File: src/rtl/palette_arbiter.sv
// Round-robin sharing of one combinational palette lookup, with a two-stage
// response pipeline whose second stage applies a frame-stepped fade brightness.
module palette_arbiter #(
    parameter int NREQ       = 3,
    parameter int STEP_TICKS = 4
) (
    input  logic                Clk,
    input  logic                Reset_n,
    input  logic [NREQ-1:0]     req,
    input  logic [4*NREQ-1:0]   req_index,
    output logic [NREQ-1:0]     gnt,
    output logic [3:0]          pal_index,
    input  logic [3:0]          pal_red,
    input  logic [3:0]          pal_green,
    input  logic [3:0]          pal_blue,
    output logic                rsp_valid,
    output logic [1:0]          rsp_id,
    output logic [3:0]          rsp_red,
    output logic [3:0]          rsp_green,
    output logic [3:0]          rsp_blue,
    input  logic                frame_tick,
    input  logic                fade_out_start,
    input  logic                fade_in_start,
    output logic                fade_busy,
    output logic [3:0]          fade_level
);

    typedef enum logic [1:0] {IDLE, FADE_OUT, FADE_IN} fade_state_t;

    fade_state_t fade_state;
    logic [3:0]  tick_cnt;
    logic [1:0]  rr_ptr;
    logic [1:0]  grant_id;
    logic        grant_any;

    logic        s1_valid;
    logic [1:0]  s1_id;
    logic [3:0]  s1_red;
    logic [3:0]  s1_green;
    logic [3:0]  s1_blue;

    // Product fits in 9 bits; keeping bits [7:4] maps level 15 to identity.
    function automatic logic [3:0] scale(input logic [3:0] c, input logic [3:0] lvl);
        logic [8:0] prod;
        prod = 9'(c) * (9'(lvl) + 9'd1);
        return prod[7:4];
    endfunction

    // Priority walks from rr_ptr upward; the first candidate with req set wins.
    // Grants are suppressed while reset is asserted.
    always_comb begin
        gnt       = '0;
        grant_id  = '0;
        grant_any = 1'b0;
        pal_index = 4'd0;
        for (int k = 0; k < NREQ; k++) begin
            for (int i = 0; i < NREQ; i++) begin
                if (!grant_any && Reset_n && req[i] &&
                    ((int'(rr_ptr) + k == i) || (int'(rr_ptr) + k == i + NREQ))) begin
                    gnt[i]    = 1'b1;
                    grant_id  = 2'(i);
                    grant_any = 1'b1;
                    pal_index = req_index[4*i +: 4];
                end
            end
        end
    end

    always_ff @(posedge Clk or negedge Reset_n) begin
        if (!Reset_n) begin
            rr_ptr <= 2'd0;
        end else if (grant_any) begin
            rr_ptr <= (grant_id == 2'(NREQ-1)) ? 2'd0 : grant_id + 2'd1;
        end
    end

    always_ff @(posedge Clk or negedge Reset_n) begin
        if (!Reset_n) begin
            s1_valid  <= 1'b0;
            s1_id     <= 2'd0;
            s1_red    <= 4'd0;
            s1_green  <= 4'd0;
            s1_blue   <= 4'd0;
            rsp_valid <= 1'b0;
            rsp_id    <= 2'd0;
            rsp_red   <= 4'd0;
            rsp_green <= 4'd0;
            rsp_blue  <= 4'd0;
        end else begin
            s1_valid  <= grant_any;
            s1_id     <= grant_id;
            s1_red    <= pal_red;
            s1_green  <= pal_green;
            s1_blue   <= pal_blue;
            rsp_valid <= s1_valid;
            rsp_id    <= s1_id;
            rsp_red   <= scale(s1_red, fade_level);
            rsp_green <= scale(s1_green, fade_level);
            rsp_blue  <= scale(s1_blue, fade_level);
        end
    end

    // A fade_out_start pulse takes precedence even if it cannot start a fade.
    always_ff @(posedge Clk or negedge Reset_n) begin
        if (!Reset_n) begin
            fade_state <= IDLE;
            fade_busy  <= 1'b0;
            fade_level <= 4'd15;
            tick_cnt   <= 4'd0;
        end else begin
            case (fade_state)
                IDLE: begin
                    if (fade_out_start) begin
                        if (fade_level != 4'd0) begin
                            fade_state <= FADE_OUT;
                            fade_busy  <= 1'b1;
                            tick_cnt   <= 4'd0;
                        end
                    end else if (fade_in_start && fade_level != 4'd15) begin
                        fade_state <= FADE_IN;
                        fade_busy  <= 1'b1;
                        tick_cnt   <= 4'd0;
                    end
                end
                FADE_OUT: begin
                    if (frame_tick) begin
                        if (tick_cnt == 4'(STEP_TICKS-1)) begin
                            tick_cnt   <= 4'd0;
                            fade_level <= fade_level - 4'd1;
                            if (fade_level == 4'd1) begin
                                fade_state <= IDLE;
                                fade_busy  <= 1'b0;
                            end
                        end else begin
                            tick_cnt <= tick_cnt + 4'd1;
                        end
                    end
                end
                FADE_IN: begin
                    if (frame_tick) begin
                        if (tick_cnt == 4'(STEP_TICKS-1)) begin
                            tick_cnt   <= 4'd0;
                            fade_level <= fade_level + 4'd1;
                            if (fade_level == 4'd14) begin
                                fade_state <= IDLE;
                                fade_busy  <= 1'b0;
                            end
                        end else begin
                            tick_cnt <= tick_cnt + 4'd1;
                        end
                    end
                end
                default: begin
                    fade_state <= IDLE;
                    fade_busy  <= 1'b0;
                end
            endcase
        end
    end

endmodule

File: config.mk
export PLATFORM = asap7
export DESIGN_NAME = palette_arbiter
export DESIGN_NICKNAME = d
export VERILOG_FILES = /design/src/rtl/palette_arbiter.sv
export SDC_FILE = /design/constraint.sdc
export NUM_CORES = 1
export LEC_CHECK = 0
export BUFFER_PORTS_ARGS = -buffer_cell BUFx2_ASAP7_75t_R
export CAP_MARGIN = 10
export CELL_PAD_IN_SITES_DETAIL_PLACEMENT = 1
export CELL_PAD_IN_SITES_GLOBAL_PLACEMENT = 1
export CORE_MARGIN = 1.2
export CORE_UTILIZATION = 46
export CORNER = BC
export DETAILED_ROUTE_END_ITERATION = 8
export PLACE_DENSITY = 0.84
export SKIP_LAST_GASP = 1
export SLEW_MARGIN = 20
export SYNTH_ARGS = -nofsm -noshare
export SYNTH_HDL_FRONTEND = slang
export SYNTH_SLANG_ARGS = --single-unit
File: constraint.sdc
# times in ps, capacitances in fF
create_clock -name Clk -period 427 [get_ports Clk]
set_input_delay 64.05 -clock Clk [delete_from_list [all_inputs] [get_ports Clk]]
set_output_delay 64.05 -clock Clk [all_outputs]
set_load 10 [all_outputs]
Word-level counts from Yosys, hierarchy flattened

Cells that the tools add are included.

Flip-flop bits (word level): 43
Bits in latches: 0
RAM bits: 0
Bits in read-only memories: 0
Input bits: 32
Logic and storage cells: 173
Memories kept: 0

$add $sub $neg: 7
Multiply operators: 3
Div/mod/pow operators: 0
$lt $le $gt $ge: 0
Equal/unequal tests: 29
Shifts and indexed selects: 0
Mux-type cells: 66
Bitwise logic cells: 0
Reduce and logical (&&, ||, !) cells: 53

Operators with widths:

| operator                                                               | count |
|---|---|
| 32-bit by 3-bit equality test with 1-bit output, second input constant | 4 |
| 32-bit zero test                                                       | 3 |
| 4-bit two-way mux                                                      | 18 |
| 32-bit by 2-bit equality test with 1-bit output, second input constant | 2 |
| 32-bit by 4-bit equality test with 1-bit output, second input constant | 2 |
| 2-bit two-way mux                                                      | 17 |
| 1-bit logical AND                                                      | 27 |
| 1-bit two-way mux                                                      | 27 |
| 4-bit by 9-bit multiplier with 8-bit output                            | 2 |
| 4-bit case mux with 2 select lines                                     | 2 |
| 2-bit inequality test, second input constant                           | 6 |
| 4-bit by 1-bit adder with 4-bit output, second input constant          | 2 |
| 2-bit equality test, second input constant                             | 4 |
| 1-bit zero test                                                        | 8 |
| 4-bit by 5-bit multiplier with 8-bit output                            | 1 |
| 8-bit AND reduction                                                    | 1 |
| 1-bit logical OR                                                       | 7 |
| 3-bit equality test, second input constant                             | 2 |
| 3-bit inequality test, second input constant                           | 2 |
| 2-bit case mux with 3 select lines                                     | 1 |
| 4-bit by 1-bit adder with 5-bit output, second input constant          | 1 |
| 5-bit AND reduction                                                    | 1 |
| 2-bit by 1-bit equality test with 1-bit output, second input constant  | 2 |
| 4-bit by 1-bit equality test with 1-bit output, second input constant  | 1 |
| other kinds (14)                                                       | 15 |

Longest topological paths before layout

Gate-level depths: netlist (run 1).

Word-level depth: 46
Depth in mapped cells: 16

Worst setup path before layout (run 1)

No wires, ideal clock.

Path type: reg-to-reg
Start: register fade_level[0]
End: register rsp_green[2]
Setup time: 14.7 ps
Data arrival time: 394.5 ps
Required time: 412.3 ps
Path slack: 17.8 ps
Cell stages (with the launch flop): 17
Path buffers: 2
Path through: DFFASRHQNx1 -> INVx1 -> BUFx2 -> BUFx3 -> AND2x2 -> AO21x1 -> AOI22x1 -> OA22x2 -> NOR2x1 -> OR3x1 -> FAx1 -> AO221x1 -> FAx1 -> INVx1 -> FAx1 -> XNOR2x2 -> XNOR2x2

Cells in the longest elaborated chain, start to end: 2

RTL lines:

| item                                        | line | text |
|---|---|---|
| from (decl)                                 | 25   | `output logic [3:0] fade_level` |
| from (signal assigned)                      | 129  | `fade_level <= fade_level - 4'd1;` |
| from (signal assigned)                      | 143  | `fade_level <= fade_level + 4'd1;` |
| 4-bit by 1-bit adder with 5-bit output      | 45   | `prod = 9'(c) * (9'(lvl) + 9'd1);` |
| 4-bit by 9-bit multiplier with 8-bit output | 45   |  |
| to (signal assigned)                        | 98   | `rsp_green <= scale(s1_green, fade_level);` |
| to (decl)                                   | 19   | `output logic [3:0] rsp_green,` |

No other way between the ends.
A chain may end at the register's enable or synchronous reset.

Worst setup path in the final report (run 1)

Start: register s1_green[3]
End: register rsp_green[2]

Cells in the longest elaborated chain, start to end: 1

RTL lines:

| item                                        | line | text |
|---|---|---|
| from (decl)                                 | 39   | `logic [3:0] s1_green;` |
| from (signal assigned)                      | 93   | `s1_green <= pal_green;` |
| 4-bit by 9-bit multiplier with 8-bit output | 45   |  |

No other way between the ends.

==> results.cfg, run 1 <==
[status]
run_status = finished clean

[logic_synthesis]
synthDominantAreaCellType = DFFASRHQNx1
netlist-cell-type-count = 40
cell_types_with_the_highest_counts_after_synthesis = INVx1 (53), DFFASRHQNx1 (43), OR3x1 (31)
synth_seq_area_share_pct = 30.0
postSynthCellCount = 421
synth_area_um2 = 54.4
synth.ff_latch_count = 43
synth_top_cell_area_share_pct = 30.0
synth_async_sr_flop_share_pct = 100
synth-warning-count = 1
synth.most_common_cell = INVx1
synth_top_cells_by_area = DFFASRHQNx1 (30%), XNOR2x2 (6.2%), OR3x1 (5.0%)
yosys_most_used_dff = DFFASRHQNx1
syn_avg_cell_area_um2 = 0.129

[worst_hold_path]
whs_path_depth = 1
hp-class = in2reg
hold_path.startpoint = pal_red[2]
hold-path-endpoint = s1_red[2]

[timing]
rsz0062_at_grt = no
worst_clock_skew_ps = 3.63
slew_violations = 0
slew-limit-headroom_pct = 57.4
number_of_hold_slack_violations_in_the_final_timing_report = 0
setup_viol = 0
layout_min_cycle_time_ps = 391
timing.fmax_mhz = 2560
finalCritPeriodShare_pct = 91.6
worst_slew_pin_slew_ps = 136
setup_total_negative_slack_ps = 0

[pwr]
power_uw = 1500
largest_voltage_drop_on_the_vdd_net_mv = 9.97
power.static_leakage_uw = 0.0339
power_per_cell_area_nw_per_um2 = 24000

[setup_path]
worstSetupEndpointType = flop
worstRegToRegCells = 13
cpLargestDelayFamily = adder cells
worst_ep_required_time_ps = 462
worst_path_most_repeated_cell = FAx1
crit_buf_inv = 2
setup.worst_path.class = reg2reg
worst_r2r_src = s1_green[3]
critical-path-slowest-cell = DFFASRHQNx1
cp_max_fo = 10
max_incr_delay_on_cp_ps = 69
regToRegEndpoint = rsp_green[2]
rrSetupSlack_ps = 36
launching_element_type_of_the_critical_path = flop
cp.arrival_ps = 426
timing.critical_path.cells = INVx1 -> OAI21x1 -> AOI22x1 -> OA22x2 -> NOR2x1 -> OR3x1 -> FAx1 -> AO221x1 -> FAx1 -> INVx1 -> FAx1 -> XNOR2x2 -> XNOR2x2

[cts]
post-cts-setup-buffers = 0
cts.clk_slew.worst_paths_ps = 23
ctsHtreeMaxLevel = 2
insertion_delay_ps = 45
cts_num_sinks = 43
clock_tree_from_tritoncts = built
ctsHoldBuffers = 0
clock_tree.root_cell = BUFx4
cts-resized-gates = 0
max-clock-path-buffers = 2
cts_buffers = 5

[layout]
post_route_cells_drive_above_1_share_pct = 35.0
fin_nets = 551
layout.cells.non_filler = 586
fillers = 828
area.growth.synth_to_final_pct = 14.4
insertedDiodeCount = 0
ff_latch_area_um2 = 16.3
multiInputGateArea_um2 = 32.8

[grt]
first_global_vias = 4087
global_route.overflow_total = 0
wire_length_of_the_first_global_routing_pass_mm = 1.90
pin_count_of_the_biggest_net_entering_global_routing = 44
groute.usage.overall_pct = 7.97

[die]
die_width_um = 13.3
start_util_pct = 47.8
floorplan.die_area_um2 = 176
ioPinCount = 59
die_y_um = 13.3
placement_rows = 39
core_area_um2 = 114

[routing]
post_drt_via_cell_ratio = 7.07
drtAntennaViolNets = 0
vias = 4141
firstDrtPassIters = 4
drtIter0Drc = 177
detail_route.drc_violations = 0
route.detailed.wl_per_inst_um = 1.98
drt-total-wl_mm = 1.16

[placed_design]
globalplace.congestion = 0.561
io_buffers = 58
placed_cells = 578
hpwlAfterDp_um = 879

[job]
max_cap_viol_count = 0
## how the worst max path moves through the flow
stage,startpoint,end,depth (start not counted)
after floorplan,fade_level[0],rsp_green[2],16
after global placement,s1_green[3],rsp_green[2],13
after detailed placement,s1_green[3],rsp_green[2],13
after CTS,fade_level[0],rsp_blue[2],13
after global routing,s1_green[3],rsp_green[2],13
final,s1_green[3],rsp_green[2],13
## placed cells by master (no fill, tap or decap), types with 2 or more instances in the layout
cell type,netlist,layout
OA211x2,7,7
OR2x2,11,11
BUFx6f,3,2
BUFx4,0,5
XNOR2x1,3,3
AO32x1,2,2
INVx1,53,53
AND2x2,7,7
AOI22x1,6,6
BUFx2,27,58
AND4x1,8,8
FAx1,12,12
AO221x1,5,5
MAJx2,8,8
XNOR2x2,21,21
NOR3x1,3,3
TIEHIx1,1,43
OR5x1,5,5
OAI21x1,9,9
NAND2x1,11,11
OA21x2,26,26
DFFASRHQNx1,43,43
BUFx3,4,11
OAI22x1,2,2
AND3x1,17,17
OR4x1,11,11
AOI21x1,9,9
OR3x1,31,31
AO21x1,28,28
NOR2x1,26,26
AO222x2,5,5
INVx3,0,2
OA22x2,5,5
OA33x2,3,3
INVx2,2,2
## per-stage QoR
stage / util (%) / hold WS, ps / setup slack, ps / area (um2)
2_1_floorplan: - / 30.8 / 17.8 / 56.2
5_1_grt: 54.7 / 13.3 / 24.4 / 62.2
4_1_cts: 54.7 / 15.4 / 36.3 / 62.2
6_report: 54.7 / 14.9 / 35.8 / 62.2
3_3_place_gp: 53.8 / 31.2 / 45.6 / 61.2
3_5_place_dp: 53.8 / 31.5 / 39.3 / 61.2
## registers in the layout (all words and copies together), names as in the netlist
name,cells
fade_level,4
rsp_blue,4
rsp_green,4
rsp_red,4
s1_blue,4
s1_green,4
s1_red,4
tick_cnt,4
fade_state,2
rr_ptr,2
rsp_id,2
s1_id,2
fade_busy,1
rsp_valid,1
s1_valid,1
## kinds of logic after synthesis
family / after synthesis / synth area share [%]
simple gates: 132 / 22.6
compound gates: 111 / 23.9
buf+inv: 89 / 9.54
flops: 43 / 30.0
xor+xnor: 25 / 7.45
fa+ha+maj: 20 / 6.43
other cells: 1 / 0.0804
## final cells by class
class                      count  share of cell area, %
inverter                      55                   3.91
sequential                    43                   26.2
timing repair buffer          71                   8.81
clock buffer                   5                  0.820
clock inverter                 3                  0.797
multi-input combinational    288                   52.8
tie                           43                   3.02
tap                           78                   3.66
## where the power goes
| part | switching [uW] | internal, uW | total, uW |
|---|---|---|---|
| clock | 59.3 | 33.8 | 93.1 |
| sequential | 49.8 | 201 | 250 |
| combinational | 629 | 524 | 1150 |
## routing by layer
layer  wire, um  track usage [%]  up-vias
M1            -                -     1563
M2          419             17.1     2348
M3          617             17.3      185
M4           82             1.84       45
M5           39             2.28        0
M6            0                0        0
M7            0                0        -
No activity file was read; power rests on OpenSTA's default activity.
==> run 2, diff against run 1 <==
- CORE_UTILIZATION: 46 -> 40
- PLACE_DENSITY: 0.84 -> 0.75
==> run 2 against run 1 <==
  * Fmax fell by 2.3%
  * Clock power grew 16%
  * Final area up 0.35%
  * Final cell count rose by 1.4%
  * Register-to-register slack lost 9 ps
  * Routed wire length grew 3.3%
  * Global-route usage is 0.40 points lower
  * First-iteration DRC count shrank 47%
  * Non-clock buffer count increased by 2
  * Critical path depth decreased by 1
  * Setup slack got worse by 9.2 ps
  * Flip-flop and latch count unchanged
  * Critical endpoint is now rsp_blue[2]
==> results.cfg, run 2 (synthesis gave the netlist of run 1 again) <==
[timing]
setup_total_negative_slack_ps = 0
slew_violations = 0
rsz0062_at_grt = no
worst_slew_pin_slew_ps = 96.2
finalCritPeriodShare_pct = 93.8
worst_clock_skew_ps = 2.16
slew-limit-headroom_pct = 69.9
setup_slack_ps = 26.6
setup_viol = 0
timing.fmax_mhz = 2500
layout_min_cycle_time_ps = 400
number_of_hold_slack_violations_in_the_final_timing_report = 0

[setup_path]
cpLargestDelayFamily = adder cells
worst_ep_required_time_ps = 459
rrSetupSlack_ps = 27
crit_buf_inv = 2
setup.worst_path.class = reg2reg
timing.critical_path.cells = NOR3x1 -> XNOR2x2 -> NOR2x1 -> FAx1 -> AO31x2 -> AO21x1 -> INVx1 -> FAx1 -> INVx1 -> FAx1 -> XNOR2x2 -> XNOR2x2
worst_r2r_src = fade_level[1]
worstSetupEndpointType = flop
cp_max_fo = 11
max_incr_delay_on_cp_ps = 73
cp.arrival_ps = 433
worstRegToRegCells = 12
launching_element_type_of_the_critical_path = flop
critical-path-slowest-cell = DFFASRHQNx1
regToRegEndpoint = rsp_blue[2]

[worst_hold_path]
hold_path.startpoint = pal_green[3]
hold-path-endpoint = s1_green[3]
whs_path_depth = 1
hp-class = in2reg

[pwr]
share_seq_of_total_power_pct = 16.7
p_sw_uw = 731
power.combinational.fraction_pct = 76.2
power.static_leakage_uw = 0.0341
p_sw_share_pct = 48.4
largest_voltage_drop_on_the_vdd_net_mv = 4.41
power.internal_uw = 778
clkPwrFrac_pct = 7.1
power_per_cell_area_nw_per_um2 = 24200

[routing]
drtAntennaViolNets = 0
drt-total-wl_mm = 1.20
vias = 4146
post_drt_via_cell_ratio = 6.98
detail_route.drc_violations = 0
route.detailed.wl_per_inst_um = 2.02
m4WireLength_um = 75
routedLengthm2_um = 441
detailroute.wirelength.m3_um = 634
firstDrtPassIters = 2
maxUsedRoutingLayer = M5
drtIter0Drc = 94

[placed_design]
globalplace.congestion = 0.544
io_buffers = 58
place_worst_setup_slack_ps = 27.0
hpwlAfterDp_um = 922
post_dp_cell_area_um2 = 61.5

[status]
run_status = finished clean

[cts]
ctsHoldBuffers = 0
max-clock-path-buffers = 2
post-cts-setup-buffers = 0
cts-resized-gates = 0
ctsHtreeMaxLevel = 2
cts.clk_slew.worst_paths_ps = 20
insertion_delay_ps = 43
clock_tree_from_tritoncts = built
cts_buffers = 5
cts_num_sinks = 43
clock_tree.root_cell = BUFx4

[grt]
global_route.overflow_total = 0
pin_count_of_the_biggest_net_entering_global_routing = 27
groute.usage.overall_pct = 7.58
first_global_vias = 4113
wire_length_of_the_first_global_routing_pass_mm = 1.94

[layout]
fillers = 914
area.growth.synth_to_final_pct = 14.8
fin_area_um2 = 62.4
post_route_cells_drive_above_1_share_pct = 35.3
mostFrequentLayoutCells = BUFx2 (58), INVx1 (53), DFFASRHQNx1 (43), TIEHIx1 (43), OR3x1 (31)
fin_nets = 553
insertedDiodeCount = 0
utilization_pct = 47.4
commonest_non_fill_non_tap_cell_in_the_layout = BUFx2

[die]
die_width_um = 14.1
core_area_um2 = 132
start_util_pct = 41.3
floorplan.die_area_um2 = 198
die_y_um = 14.1
ioPinCount = 59
placement_rows = 42

[job]
max_cap_viol_count = 0
[run 2: cell count changes in the layout (fill, tap and decap cells not counted), sizes merged]
cell	delta
BUF	+4
CKINVDC	-1
INV	-1
[run 2: power groups by stage]
stage,Clock (uW),Sequential [uW],Combinational [uW]
final,108,252,1150
after global routing,115,256,1200
after CTS,110,252,1150
after detailed placement,0,256,1150
after global placement,0,255,1140
after floorplan,0,232,1060
[run 2: worst max path at each step]
stage,cells after the start,end,from,slack [ps]
floorplan,16,rsp_green[2],fade_level[0],18
global placement,12,rsp_blue[2],fade_level[1],36
detailed placement,12,rsp_blue[2],fade_level[1],27
CTS,12,rsp_blue[2],fade_level[1],26
global route,13,rsp_green[2],fade_level[1],14
finish,12,rsp_blue[2],fade_level[1],27
[run 2: layer usage]
layer | global-route usage [%] | vias up
M6 | 0 | 0
M2 | 16.0 | 2366
M5 | 2.57 | 0
M1 | - | 1566
M4 | 1.59 | 45
M3 | 16.6 | 169
M7 | 0 | -
[run 2: metrics by stage]
step	total power, uW	hold slack, ps	cells
after CTS	1520	15.7	594
after global routing	1570	14.2	594
final	1510	16.8	594
after detailed placement	1410	31.6	586
after floorplan	1290	30.8	463
after global placement	1390	31.2	586
[run 2: final cells by class]
class / count / area [um2] / area share (%)
multi-input combinational: 288 / 32.8 / 52.6
sequential: 43 / 16.3 / 26.1
timing repair buffer: 73 / 5.54 / 8.87
tap: 84 / 2.45 / 3.92
inverter: 55 / 2.43 / 3.90
tie: 43 / 1.88 / 3.01
clock buffer: 7 / 0.919 / 1.47
clock inverter: 1 / 0.0729 / 0.117
==> run 3, diff against run 2 <==
- BUFFER_PORTS_ARGS: -buffer_cell BUFx2_ASAP7_75t_R -> -buffer_cell BUFx4_ASAP7_75t_R
- PLACE_DENSITY: 0.75 -> not set
- PLACE_DENSITY_LB_ADDON: not set -> 0.1
==> run 3 against run 2 <==
  * Sequential power hardly changed
  * First-iteration DRC count rose by 32%
  * Largest cell class unchanged
  * Clock skew up 0.21 ps
  * Setup slack gained 4.6 ps
==> results.cfg, run 3 (synthesis gave the netlist of run 1 again) <==
[timing]
setup_total_negative_slack_ps = 0
worst_slew_pin_slew_ps = 99.9
rsz0062_at_grt = no
setup_viol = 0
timing.fmax_mhz = 2530
finalCritPeriodShare_pct = 92.7
worst_clock_skew_ps = 2.37
number_of_hold_slack_violations_in_the_final_timing_report = 0
slew_violations = 0
slew-limit-headroom_pct = 68.8
layout_min_cycle_time_ps = 396

[die]
ioPinCount = 59
placement_rows = 42
start_util_pct = 41.3
core_area_um2 = 132
die_width_um = 14.1
floorplan.die_area_um2 = 198
die_y_um = 14.1

[cts]
ctsHtreeMaxLevel = 2
cts_num_sinks = 43
cts-resized-gates = 0
post-cts-setup-buffers = 0
clock_tree.root_cell = BUFx4
insertion_delay_ps = 44
clock_tree_from_tritoncts = built
cts.clk_slew.worst_paths_ps = 19
cts_buffers = 5
max-clock-path-buffers = 2
ctsHoldBuffers = 0

[setup_path]
worst_ep_required_time_ps = 459
launching_element_type_of_the_critical_path = flop
setup.worst_path.class = reg2reg
critical-path-slowest-cell = DFFASRHQNx1
timing.critical_path.cells = INVx1 -> AND2x2 -> AO21x1 -> AOI22x1 -> OA22x2 -> NOR2x1 -> OR3x1 -> FAx1 -> AO221x1 -> FAx1 -> INVx1 -> FAx1 -> XNOR2x2 -> XNOR2x2
max_incr_delay_on_cp_ps = 67
worstSetupEndpointType = flop
cp_max_fo = 9
worst_path_most_repeated_cell = FAx1
cp.arrival_ps = 427

[layout]
commonest_non_fill_non_tap_cell_in_the_layout = BUFx4
utilization_pct = 48.7
mostFrequentLayoutCells = BUFx4 (63), INVx1 (53), DFFASRHQNx1 (43), TIEHIx1 (43), OR3x1 (31)
ff_latch_area_um2 = 16.3
multiInputGateArea_um2 = 32.8
insertedDiodeCount = 0
fillers = 900
fin_nets = 553
area.growth.synth_to_final_pct = 17.9
post_route_cells_drive_above_1_share_pct = 35.3

[grt]
wire_length_of_the_first_global_routing_pass_mm = 1.95
pin_count_of_the_biggest_net_entering_global_routing = 36
groute.usage.overall_pct = 7.68
first_global_vias = 4008
global_route.overflow_total = 0

[routing]
drtIter0Drc = 124
vias = 4092
post_drt_via_cell_ratio = 6.89
firstDrtPassIters = 4
m4WireLength_um = 77
detailroute.wirelength.m3_um = 640
drtAntennaViolNets = 0
route.detailed.wl_per_inst_um = 2.04
detail_route.drc_violations = 0
routedLengthm2_um = 461
drt-total-wl_mm = 1.21

[pwr]
power_per_cell_area_nw_per_um2 = 23900
power.internal_uw = 801
p_sw_share_pct = 47.7
clkPwrFrac_pct = 6.7
share_seq_of_total_power_pct = 16.4
power.combinational.fraction_pct = 76.9
largest_voltage_drop_on_the_vdd_net_mv = 4.96
power.static_leakage_uw = 0.0360
p_sw_uw = 732

[placed_design]
globalplace.congestion = 0.539
hpwlAfterDp_um = 932
io_buffers = 58

[worst_hold_path]
hp-class = in2reg

[job]
max_cap_viol_count = 0

[status]
run_status = finished clean
-- run 3: final timing paths --
path	startpoint	end	slack, ps	depth (start not counted)
setup reg to reg	fade_level[0]	rsp_green[2]	31	14
hold reg to reg	s1_id[0]	rsp_id[0]	31	1
min in group asynchronous	Reset_n	rr_ptr[0]	22	1
setup / recovery	fade_level[0]	rsp_green[2]	31	14
hold / removal	pal_blue[0]	s1_blue[0]	22	1
max in group asynchronous	Reset_n	fade_level[0]	327	2
-- run 3: critical path: cells and delay by family, from the launching register on --
kind | cells | cell delay (ps)
AO/OA/AOI/OAI | 4 | 84
XOR/XNOR | 2 | 50
adder cells (fa/ha/maj) | 3 | 96
buffers and inverters | 2 | 27
flip-flops | 1 | 67
AND/OR/NAND/NOR | 3 | 58
-- run 3: layer usage --
metal  share of wire [%]  up-vias  track usage, %
M1                     -     1568               -
M2                    38     2316            16.3
M3                    53      169            16.7
M4                   6.3       39            2.20
M5                   2.7        0            2.02
M6                     0        0               0
M7                     0        -               0
-- run 3: cell type report --
| class | count | share of cell area, % |
|---|---|---|
| Timing Repair Buffer | 73 | 11.4 |
| Tie cell | 43 | 2.93 |
| Inverter | 55 | 3.80 |
| Tap cell | 84 | 3.82 |
| Clock buffer | 8 | 1.45 |
| Multi-Input combinational cell | 288 | 51.2 |
| Sequential cell | 43 | 25.4 |
-- run 3: power by group through the flow --
| stage | clock, uW | sequential (uW) | combinational, uW |
|---|---|---|---|
| 6_report | 103 | 252 | 1180 |
| 3_5_place_dp | 0 | 256 | 1180 |
| 3_3_place_gp | 0 | 255 | 1170 |
| 5_1_grt | 110 | 255 | 1230 |
| 4_1_cts | 106 | 252 | 1180 |
| 2_1_floorplan | 0 | 232 | 1060 |
-- run 3: metrics by stage --
step	hold WS [ps]	instance area [um2]	cells	total power, uW	worst slack [ps]
CTS	20.2	64.1	594	1540	31.1
finish	21.6	64.1	594	1530	31.2
floorplan	30.8	56.2	463	1290	17.8
global route	18.8	64.1	594	1590	17.0
global placement	31.0	63.2	586	1430	39.8
detailed placement	31.5	63.2	586	1440	34.2
